`src/rtl/sint_block_avg_ashr.sv`:
```
// Streaming signed block averager: sums blocks of 2**LOG2N signed samples and emits
// floor(sum / N) via an arithmetic shift, one WIDTH-bit result per block.
module sint_block_avg_ashr #(
    parameter int unsigned WIDTH = 8,
    parameter int unsigned LOG2N = 2
) (
    input  logic                    CLK,
    input  logic                    ASYNCRESETN,
    input  logic                    clear,
    input  logic                    I_valid,
    output logic                    I_ready,
    input  logic signed [WIDTH-1:0] I,
    output logic                    O_valid,
    input  logic                    O_ready,
    output logic signed [WIDTH-1:0] O
);

    localparam int unsigned ACC_W = WIDTH + LOG2N;
    localparam int unsigned N     = 1 << LOG2N;
    // Keep the counter at least one bit wide so LOG2N=0 still elaborates cleanly.
    localparam int unsigned CNT_W = (LOG2N > 0) ? LOG2N : 1;

    typedef enum logic [0:0] {
        StAccum,
        StHold
    } state_e;

    state_e                    state_q, state_d;
    logic signed [ACC_W-1:0]   acc_q, acc_d;
    logic        [CNT_W-1:0]   cnt_q, cnt_d;
    logic signed [WIDTH-1:0]   o_q, o_d;

    logic                      accept;
    logic                      last;
    logic signed [ACC_W-1:0]   sample_ext;
    logic signed [ACC_W-1:0]   sum;
    logic signed [ACC_W-1:0]   shifted;
    logic signed [WIDTH-1:0]   result;

    // Handshake signals; I_ready depends only on state and O_ready.
    always_comb begin
        I_ready = (state_q == StAccum) ? 1'b1 : O_ready;
        O_valid = (state_q == StHold);
        O       = o_q;
        accept  = I_valid & I_ready;
        if (LOG2N == 0) begin
            last = accept;
        end else begin
            last = accept & (cnt_q == CNT_W'(N - 1));
        end
    end

    // Widened sum and floor-divided result; the accumulator width makes both lossless.
    always_comb begin
        sample_ext = I;
        sum        = acc_q + sample_ext;
        shifted    = sum >>> LOG2N;
        result     = shifted[WIDTH-1:0];
    end

    // Next-state logic: clear has top priority and discards any handshake.
    always_comb begin
        state_d = state_q;
        acc_d   = acc_q;
        cnt_d   = cnt_q;
        o_d     = o_q;
        if (clear) begin
            state_d = StAccum;
            acc_d   = '0;
            cnt_d   = '0;
            o_d     = '0;
        end else begin
            unique case (state_q)
                StAccum: begin
                    if (last) begin
                        o_d     = result;
                        acc_d   = '0;
                        cnt_d   = '0;
                        state_d = StHold;
                    end else if (accept) begin
                        acc_d = sum;
                        cnt_d = cnt_q + CNT_W'(1);
                    end
                end
                StHold: begin
                    if (O_ready) begin
                        if (last) begin
                            // Only reachable with LOG2N=0: back-to-back results.
                            o_d = result;
                        end else if (accept) begin
                            acc_d   = sample_ext;
                            cnt_d   = CNT_W'(1);
                            state_d = StAccum;
                        end else begin
                            state_d = StAccum;
                        end
                    end
                end
                default: begin
                    state_d = StAccum;
                end
            endcase
        end
    end

    // State registers with asynchronous active-low reset.
    always_ff @(posedge CLK or negedge ASYNCRESETN) begin
        if (!ASYNCRESETN) begin
            state_q <= StAccum;
            acc_q   <= '0;
            cnt_q   <= '0;
            o_q     <= '0;
        end else begin
            state_q <= state_d;
            acc_q   <= acc_d;
            cnt_q   <= cnt_d;
            o_q     <= o_d;
        end
    end

endmodule

```
`config.mk`:
```
export PLATFORM = ihp-sg13g2
export DESIGN_NAME = sint_block_avg_ashr
export DESIGN_NICKNAME = d
export VERILOG_FILES = /design/src/rtl/sint_block_avg_ashr.sv
export SDC_FILE = /design/constraint.sdc
export NUM_CORES = 1
export LEC_CHECK = 0
export BUFFER_PORTS_ARGS = -buffer_cell sg13g2_buf_2
export CAP_MARGIN = 15
export CELL_PAD_IN_SITES_DETAIL_PLACEMENT = 2
export CELL_PAD_IN_SITES_GLOBAL_PLACEMENT = 2
export CORE_ASPECT_RATIO = 1.75
export CORE_MARGIN = 35
export CORE_UTILIZATION = 34
export DETAILED_ROUTE_END_ITERATION = 12
export GPL_TIMING_DRIVEN = 0
export PLACE_DENSITY = 0.87
export SLEW_MARGIN = 20
export SYNTH_ARGS = -nofsm -noshare
export SYNTH_HDL_FRONTEND = slang
export SYNTH_SLANG_ARGS = --single-unit
```
`constraint.sdc`:
```
create_clock -name CLK -period 1.25 [get_ports CLK]
set_input_delay 0.1875 -clock CLK [delete_from_list [all_inputs] [get_ports CLK]]
set_output_delay 0.1875 -clock CLK [all_outputs]
set_load 0.02 [all_outputs]
```
==> results of run 1 <==
==> final cells by class <==
cell class	count	area [um2]
Inverter	13	72.6
Sequential cell	21	1050
Buffer	9	138
Clock buffer	5	72.6
Timing Repair Buffer	82	738
Multi-Input combinational cell	208	2220
Fill cell	645	4980
Clock inverter	3	16.3
==> power groups by stage <==
stage | registers (mW) | clock network (mW) | logic (mW)
floorplan | 1.05 | 0 | 0.417
finish | 1.08 | 0.344 | 0.734
global placement | 1.06 | 0 | 0.536
global route | 1.08 | 0.382 | 0.785
detailed placement | 1.06 | 0 | 0.570
CTS | 1.06 | 0.338 | 0.638
==> cells by family after synthesis <==
logic type / share of synthesized area
and+or+nand+nor: 0.340
buffers and inverters: 0.0718
xor gates and xnor gates: 0.0435
muxes: 0.0218
AOI/OAI and AO/OA: 0.214
DFF: 0.309
==> Yosys cell counts, types with 5 or more instances <==
cell type  count
nor2_1        22
buf_1          6
nor2b_1        5
xnor2_1        6
nand3_1       18
a221oi_1       9
nor3_1        16
nor4_1         8
o21ai_1       31
nand2_1       22
a22oi_1        5
inv_1         13
a21oi_1       23
nand2b_1       5
and2_1         6
dfrbpq_1      21
==> worst reg2reg max path, stage delays in order, from the launching register on <==
cell	delay (ps)
dfrbpq_2	250
nand2_1	100
o21ai_1	120
buf_2	130
or4_2	130
buf_1	90
nand3_1	130
a221oi_1	190
nor3_2	60
==> per-layer routing <==
metal	vias to the layer above	GRT usage
Metal5	-	0
Metal4	0	0.00498
Metal3	148	0.0611
Metal2	1258	0.161
Metal1	1114	-
==> path summary, 6_finish.rpt <==
kind | endpoint | cells after the start | start
setup / recovery | acc_q[9]$_DFFE_PN0P_ | 8 | acc_q[1]$_DFFE_PN0P_
hold / removal | acc_q[7]$_DFFE_PN0P_ | 1 | ASYNCRESETN
setup reg to reg | acc_q[9]$_DFFE_PN0P_ | 8 | acc_q[1]$_DFFE_PN0P_
hold reg to reg | O[3]$_DFFE_PN0P_ | 2 | O[3]$_DFFE_PN0P_
max in group asynchronous | O[0]$_DFFE_PN0P_ | 3 | ASYNCRESETN
min in group CLK | acc_q[4]$_DFFE_PN0P_ | 4 | I[4]
==> timing repair <==
| action | CTS | global route |
|---|---|---|
| setup endpoints to repair | 19 | 16 |
| pin swaps | 14 | 20 |
| resized for setup | 41 | 28 |
| setup buffers | 29 | 20 |
==> flip-flops by register name (all words and copies together) (netlist names) <==
register	flops
cnt_q	2
O	8
O_valid	1
acc_q	10
==> through the flow <==
step	area, um2	cells	power [mW]	hold slack, ps	TNS (ps)
3_5_place_dp	3620	289	1.63	285	-4190
4_1_cts	4070	324	2.04	200	-16.0
6_report	4310	341	2.15	207	-396
5_1_grt	4310	341	2.25	182	-990
2_1_floorplan	3330	254	1.47	268	0
3_3_place_gp	3510	273	1.60	283	-1780
==> metrics.txt, run 1 <==
static leakage 324 nW; Row Count 33; Die W 145 um; top-area cell type share of the netlist area 0.309; CP Data Arrival Time between 1000 and 1500 ps; Cell variety after synth 35; core area between 9000 and 10,000 um2; CTS max path bufs 2; Reg power frac 0.500; Crit Path Max Fanout 8; mapped cell area around 3300 um2; ys flop type dfrbpq_1; DR pass1 iterations 4; max cap viols 0; via-per-instance ratio 7.39; Mapped Nets around 270; Final Cycle Share 1.06; highest clock rate around 0.76 GHz; Max-slew headroom 0.894; WL Metal2 7.05 mm; RSZ-0062 raised after global routing true; nets@finish 353; Syn Area/Cell 13.1 um2; largest net degree at the start of global routing 9; Max IR drop VDD 4.32 mV; commonest non-fill, non-tap cell in the layout buf_1; top post-synthesis cells by area dfrbpq_1 (31%), o21ai_1 (8.4%), a21oi_1 (6.3%); wire length on Metal4 1.25 mm; slowest stage cell, crit path dfrbpq_2; Hold Crit Class in2async; Syn-to-layout area delta 29.1%; CP cell instances nand2_1 -> o21ai_1 -> buf_2 -> or4_2 -> buf_1 -> nand3_1 -> a221oi_1 -> nor3_2; Num CTS Buffers 5; Layout Utilization 0.464; grt ovf 0; CP required 1330 ps; ratio of cells with drive above 1 in the final layout 0.276; CTS sink cnt 21; pwr dens 500 nW/um2; Avg WL per Cell 37.7 um; failing checks setup timing; post-synthesis sequential area ratio 0.309; worst slack, placed -394 ps; top sig layer Metal4; Mapped Cells roughly 250; die footprint 29,100 um2; Logic pwr share 0.341; final setup fails 9; first-pass GRT wire length 17.6 mm; Metal3 WL between 4 and 5 mm; Clk pwr share 0.160; vias about 2,500; Critical Path Start Type flop; DP Wirelength 8.11 mm; max-fanout violation count 0; initial antenna violation count 0; # H-tree levels 2; TAP cells 0; DRT Wirelength 12.9 mm; #FFs+latches synth 21; Switch Pwr 0.698 mW; Ys Warns 1; Reg clk slew, reported paths 50 ps; delay-heaviest family, CP simple AND/OR/NAND/NOR gates; most frequent cells in the layout buf_1 (47), buf_2 (33), o21ai_1 (31), a21oi_1 (19); Setup CP Type reg2reg; worst clock skew 8.57 ps; CTS Hold Bufs 0; r2r setup slk -70 ps; max-slew violations 0; final setup margin -72.8 ps; Slew @ Worst Pin 267 ps; # DRC 0; Switching Share 0.324; RD Place Congestion approximately 0.47; Port-buffer cells 19; Worst setup EP type flop; gr usage total 0.0533; num ports 23; starting density of the core 0.359; min Tclk post-route 1320 ps; cell internal pwr 1.46 mW; area leader, netlist dfrbpq_1; status finished with violations; TritonCTS clock tree built; clk root buf buf_4; CP Buf/Inv Count 2; Hold Violations, Final 0; Iter 0 DRT Violations around 180; ANT cells 0; Die H 201 um; Worst-Skew Late Latency 200 ps; vias in the first global route 2,325; Routed Antenna Nets 0; CP peak stage delay 250 ps
Power figures use the tool's default switching activity.
==> inputs of run 2 (changes only) <==
--- a/config.mk
+++ b/config.mk
@@ -11,10 +11,10 @@
 export CELL_PAD_IN_SITES_GLOBAL_PLACEMENT = 2
 export CORE_ASPECT_RATIO = 1.75
 export CORE_MARGIN = 35
-export CORE_UTILIZATION = 34
+export CORE_UTILIZATION = 37
 export DETAILED_ROUTE_END_ITERATION = 12
 export GPL_TIMING_DRIVEN = 0
-export PLACE_DENSITY = 0.87
+export PLACE_DENSITY = 0.9
 export SLEW_MARGIN = 20
 export SYNTH_ARGS = -nofsm -noshare
 export SYNTH_HDL_FRONTEND = slang
==> constraint.sdc (replaced) <==
create_clock -name CLK -period 1.4 [get_ports CLK]
set_input_delay 0.21 -clock CLK [delete_from_list [all_inputs] [get_ports CLK]]
set_output_delay 0.21 -clock CLK [all_outputs]
set_load 0.02 [all_outputs]
==> run 2 against run 1 <==
The flow still finishes with violations (setup timing); clock-buffer cell count is the same; maximum frequency shrank 5.8%; final cell count shrank 4.7%; non-clock buffer count shrank 16; sequential share of layout area grew 0.99 points; first-iteration DRC count shrank 20%; utilization grew 1.1 points; final area shrank 4.6%; largest power group unchanged.
==> metrics.txt, run 2 (synthesis results as in run 1) <==
status finished with violations (unchanged); failing checks setup timing (unchanged); commonest non-fill, non-tap cell in the layout buf_1 (unchanged); Hold Violations, Final 0 (unchanged); Largest register FFs 10 (unchanged); CTS sink cnt 21 (unchanged); Critical Path Start Type flop (unchanged); # H-tree levels 2 (unchanged); worst reg2reg path depth 8 (unchanged); max cap viols 0 (unchanged); DR pass1 iterations 4 (unchanged); vias 2,384 (was 2,520); Num CTS Buffers 5 (unchanged); Port-buffer cells 19 (unchanged); Worst-Skew Late Latency 200 ps (about the same); clk root buf buf_4 (unchanged); nets@finish 337 (was 353); Crit Path Max Fanout 8 (unchanged); Avg WL per Cell 36.6 um (was 37.7 um); core area 8650 um2 (was 9280 um2); Routed Antenna Nets 0 (unchanged); die footprint 27,700 um2 (was 29,100 um2); DP Wirelength 7.82 mm (was 8.11 mm); max-slew violations 0 (unchanged); Row Count 32 (was 33); final setup margin -4.50 ps (was -72.8 ps); Layout Utilization 0.475 (was 0.464); grt ovf 0 (unchanged); Metal3 WL 4.15 mm (was 4.56 mm); # DRC 0 (unchanged); ratio of cells with drive above 1 in the final layout 0.215 (was 0.276); min Tclk post-route 1400 ps (was 1320 ps); Reg with most FFs acc_q (unchanged); wire length on Metal4 762 um (was 1.25 mm); first-pass GRT wire length 15.8 mm (was 17.6 mm); TAP cells 0 (unchanged); final setup fails 2 (was 9); starting density of the core 0.385 (was 0.359); worst clock skew 8.09 ps (was 8.57 ps); CTS max path bufs 2 (unchanged); Final Cycle Share 1.00 (was 1.06); Worst setup EP type flop (unchanged); r2r setup slk -5 ps (was -70 ps); DRT Wirelength 11.9 mm (was 12.9 mm); most frequent cells in the layout buf_1 (35), o21ai_1 (31), buf_2 (30), a21oi_1 (21), nand2_1 (21) (was buf_1 (47), buf_2 (33), o21ai_1 (31), a21oi_1 (19)); Slew @ Worst Pin 293 ps (was 267 ps); ANT cells 0 (unchanged); pwr dens 460 nW/um2 (was 500 nW/um2); num ports 23 (unchanged); gr usage total 0.0502 (was 0.0533); CP required 1460 ps (was 1330 ps); Max-slew headroom 0.883 (was 0.894); RD Place Congestion 0.473 (was 0.475); Setup CP Type reg2reg (unchanged); Reg clk slew, reported paths 50 ps (about the same); Finished Layout Cells 325 (was 341); Die H 196 um (was 201 um); top sig layer Metal4 (unchanged); static leakage 298 nW (was 324 nW); Die W 142 um (was 145 um); Syn-to-layout area delta 23.2% (was 29.1%); Max IR drop VDD 5.35 mV (was 4.32 mV); CP Data Arrival Time 1470 ps (was 1400 ps); initial antenna violation count 0 (unchanged); WL Metal2 6.99 mm (was 7.05 mm); Iter 0 DRT Violations 148 (was 184); TritonCTS clock tree built (unchanged); max-fanout violation count 0 (unchanged); largest net degree at the start of global routing 9 (unchanged); dpl cells 289 (unchanged); via-per-instance ratio 7.34 (was 7.39); Hold Crit Class in2async (unchanged); highest clock rate 0.712 GHz (was 0.756 GHz); vias in the first global route 2,204 (was 2,325)
run 2: worst paths after layout:
check	startpoint	endpoint
max in group asynchronous	ASYNCRESETN	acc_q[9]$_DFFE_PN0P_
hold reg to reg	O[3]$_DFFE_PN0P_	O[3]$_DFFE_PN0P_
hold / removal	ASYNCRESETN	acc_q[7]$_DFFE_PN0P_
min in group CLK	I[4]	acc_q[4]$_DFFE_PN0P_
setup / recovery	acc_q[5]$_DFFE_PN0P_	acc_q[9]$_DFFE_PN0P_
setup reg to reg	acc_q[5]$_DFFE_PN0P_	acc_q[9]$_DFFE_PN0P_
run 2: through the flow:
stage          setup slack, ps  setup TNS [ps]  power, mW  instance area, um2  hold WS, ps
6_report                 -4.50           -4.55       1.89                4110          217
5_1_grt                  -89.3            -325       1.96                4110          206
4_1_cts                   1.05               0       1.76                3830          217
3_5_place_dp              -278           -1940       1.45                3620          291
3_3_place_gp              -114            -347       1.42                3510          284
2_1_floorplan              158               0       1.31                3330          291
run 2: routing by layer:
layer	track usage	up-vias
Metal1	-	1081
Metal4	0.000636	0
Metal2	0.147	1201
Metal5	0	-
Metal3	0.0617	102
run 2: timing repair:
item / 4_1_cts / 5_1_grt
hold buffers: 0 / 0
setup buffers: 12 / 18
gates resized for setup: 11 / 24
pin swaps: 4 / 21
endpoints found under the setup margin: 14 / 15
gates cloned: 0 / 0
run 2: where the power goes:
part	switching (mW)	internal [mW]
combinational	0.365	0.272
sequential	0.0586	0.891
clock	0.165	0.139
total	0.588	1.30
run 2: worst max-delay path, stage by stage, from the launching register on:
cell	delay, ps
dfrbpq_1	190
buf_8	80
a22oi_1	150
buf_2	130
nand4_1	180
nor4_2	210
or3_1	170
nor4_2	50
nor3_1	110
run 2: final cells by class:
cell class                      instances  area [um2]
Sequential cell                        21        1040
Timing Repair Buffer                   64         613
Multi-Input combinational cell        208        2150
Clock inverter                          3        16.3
Clock buffer                            5        72.6
Fill cell                             600        4540
Inverter                               13        70.8
Buffer                                 11         147
==> inputs of run 3 (changes only) <==
--- a/config.mk
+++ b/config.mk
@@ -11,10 +11,10 @@
 export CELL_PAD_IN_SITES_GLOBAL_PLACEMENT = 2
 export CORE_ASPECT_RATIO = 1.75
 export CORE_MARGIN = 35
-export CORE_UTILIZATION = 37
+export CORE_UTILIZATION = 34
 export DETAILED_ROUTE_END_ITERATION = 12
 export GPL_TIMING_DRIVEN = 0
-export PLACE_DENSITY = 0.9
+export PLACE_DENSITY = 0.87
 export SLEW_MARGIN = 20
 export SYNTH_ARGS = -nofsm -noshare
 export SYNTH_HDL_FRONTEND = slang
==> constraint.sdc (replaced) <==
create_clock -name CLK -period 1.2 [get_ports CLK]
set_input_delay 0.18 -clock CLK [delete_from_list [all_inputs] [get_ports CLK]]
set_output_delay 0.18 -clock CLK [all_outputs]
set_load 0.02 [all_outputs]
==> run 3 against run 2 <==
The run still ends with setup timing unresolved; flip-flop and latch count did not move; global-route usage rose by 0.41 points; power rose by 21%; non-clock buffer count rose by 26; register-to-register slack got worse by 270 ps; highest routed layer unchanged; final cell count rose by 8.0%; via count rose by 6.3%; final area rose by 7.9%; die area rose by 5.0%; critical path depth rose by 1.
==> metrics.txt, run 3 (synthesis results as in run 1) <==
max-slew violations 0 (unchanged); max-fanout violation count 0 (unchanged); worst clock skew 7.26 ps (was 8.09 ps); CTS max path bufs 2 (unchanged); Largest register FFs 10 (unchanged); core area 9280 um2 (was 8650 um2); Reg with most FFs acc_q (unchanged); ratio of cells with drive above 1 in the final layout 0.279 (was 0.215); most frequent cells in the layout buf_1 (60), o21ai_1 (31), buf_2 (30), nand3_1 (18) (was buf_1 (35), o21ai_1 (31), buf_2 (30), a21oi_1 (21), nand2_1 (21)); filler cell count 655 (was 600); CTS sink cnt 21 (unchanged); DR pass1 iterations 4 (unchanged); pwr dens 517 nW/um2 (was 460 nW/um2); Critical Path Start Type flop (unchanged); Worst-Skew Late Latency 200 ps (about the same); Setup crit start acc_q[0]$_DFFE_PN0P_ (was acc_q[5]$_DFFE_PN0P_); Slew @ Worst Pin 279 ps (was 293 ps); max cap viols 0 (unchanged); final setup margin -277 ps (was -4.50 ps); via-per-instance ratio 7.22 (was 7.34); CP cell instances nand2_2 -> o21ai_1 -> buf_2 -> buf_1 -> buf_1 -> nor4_2 -> or3_1 -> nor4_1 -> nor3_1 (was buf_8 -> a22oi_1 -> buf_2 -> nand4_1 -> nor4_2 -> or3_1 -> nor4_2 -> nor3_1); TAP cells 0 (unchanged); initial antenna violation count 0 (unchanged); commonest non-fill, non-tap cell in the layout buf_1 (unchanged); reg2reg start acc_q[0]$_DFFE_PN0P_ (was acc_q[5]$_DFFE_PN0P_); ANT cells 0 (unchanged); clk root buf buf_4 (unchanged); # H-tree levels 2 (unchanged); highest clock rate 0.677 GHz (was 0.712 GHz); vias in the first global route 2,309 (was 2,204); Multi-input gate area 2280 um2 (was 2150 um2); Max-slew headroom 0.889 (was 0.883); Crit Path Max Fanout 5 (was 8); failing checks setup timing (unchanged); cell repeated most along the worst path buf_1 (was nor4_2); Worst setup EP type flop (unchanged); Hold Crit Class in2async (unchanged); starting density of the core 0.359 (was 0.385); Iter 0 DRT Violations 235 (was 148); static leakage 315 nW (was 298 nW); Port-buffer cells 19 (unchanged); Layout Utilization 0.477 (was 0.475); Avg WL per Cell 38.6 um (was 36.6 um); first-pass GRT wire length 17.6 mm (was 15.8 mm); Reg clk slew, reported paths 50 ps (about the same); CP Data Arrival Time 1550 ps (was 1470 ps); dpl cells 289 (unchanged); nets@finish 363 (was 337); grt ovf 0 (unchanged); RD Place Congestion 0.477 (was 0.473); setup TNS -1480 ps (was -4.55 ps); Max IR drop VDD 3.90 mV (was 5.35 mV); DRT Wirelength 13.6 mm (was 11.9 mm); RSZ-0062 raised after global routing true; Finished Layout Cells 351 (was 325); register area 1050 um2 (was 1040 um2); Die W 145 um (was 142 um); num ports 23 (unchanged); Setup CP Type reg2reg (unchanged); min Tclk post-route 1480 ps (was 1400 ps); final setup fails 12 (was 2); # DRC 0 (unchanged); CP required 1280 ps (was 1460 ps); Hold Violations, Final 0 (unchanged); CP peak stage delay 220 ps (was 210 ps); DP Wirelength 8.06 mm (was 7.82 mm); vias 2,533 (was 2,384); status finished with violations (unchanged); Hold WS 184 ps (was 217 ps); Syn-to-layout area delta 32.9% (was 23.2%); Num CTS Buffers 5 (unchanged); Row Count 33 (was 32); die footprint 29,100 um2 (was 27,700 um2); TritonCTS clock tree built (unchanged); Routed Antenna Nets 0 (unchanged); worst slack, placed -421 ps (was -278 ps); Final Cycle Share 1.23 (was 1.00); Die H 201 um (was 196 um); largest net degree at the start of global routing 9 (unchanged); slowest stage cell, crit path dfrbpq_2 (was nor4_2); gr usage total 0.0543 (was 0.0502)
## run 3: changes by cell type in the layout (fill, tap and decap cells not counted), moves of 5 or more
cell,delta
nand2_1,-5
buf_1,+25
nor2_2,+5
nor3_2,+5
nor3_1,-5
a21oi_1,-6
nor2_1,-5
a21oi_2,+6
nand2_2,+5
## run 3: where the power goes
part	switching (mW)	internal (mW)	total, mW
registers	0.0761	1.04	1.12
logic	0.492	0.333	0.824
clock network	0.184	0.162	0.346
total	0.752	1.54	2.29
## run 3: final timing paths
kind | end | slack (ps) | cells past startpoint
worst max-delay path | acc_q[9]$_DFFE_PN0P_ | -280 | 9
worst min-delay path | acc_q[7]$_DFFE_PN0P_ | 180 | 1
worst max register to register | acc_q[9]$_DFFE_PN0P_ | -280 | 9
worst min register to register | O[0]$_DFFE_PN0P_ | 300 | 2
max in group asynchronous | cnt_q[1]$_DFFE_PN0P_ | 450 | 3
min in group CLK | acc_q[4]$_DFFE_PN0P_ | 200 | 4
## run 3: metal layers
layer,up-vias,track usage,wire (um)
Metal1,1133,-,-
Metal2,1246,0.167,7440
Metal3,154,0.0603,4580
Metal4,0,0.00436,1540
Metal5,-,0,0
## run 3: timing repair
item / CTS / global route
pin swaps: 27 / 21
gates resized for setup: 48 / 24
setup endpoints to repair: 19 / 15
hold buffers: 0 / 0
setup buffers: 36 / 26
hold endpoints to repair: 0 / 0
## run 3: layout make-up
class                   count  area share
repair buffers             92       0.187
flip-flops and latches     21       0.236
multi-input cells         208       0.515
clock inverters             3     0.00369
clock buffers               5      0.0164
inverters                  13      0.0160
plain buffers               9      0.0262
## run 3: per-stage QoR
step | power (mW) | area [um2]
floorplan | 1.53 | 3340
global route | 2.38 | 4430
global placement | 1.66 | 3520
detailed placement | 1.70 | 3630
CTS | 2.16 | 4170
finish | 2.29 | 4430
## run 3: critical path: cells and delay by family, from the launching register on
| family | cells | cell delay [ps] |
|---|---|---|
| buf+inv | 3 | 310 |
| simple gates | 5 | 670 |
| flops | 1 | 220 |
| compound gates | 1 | 160 |
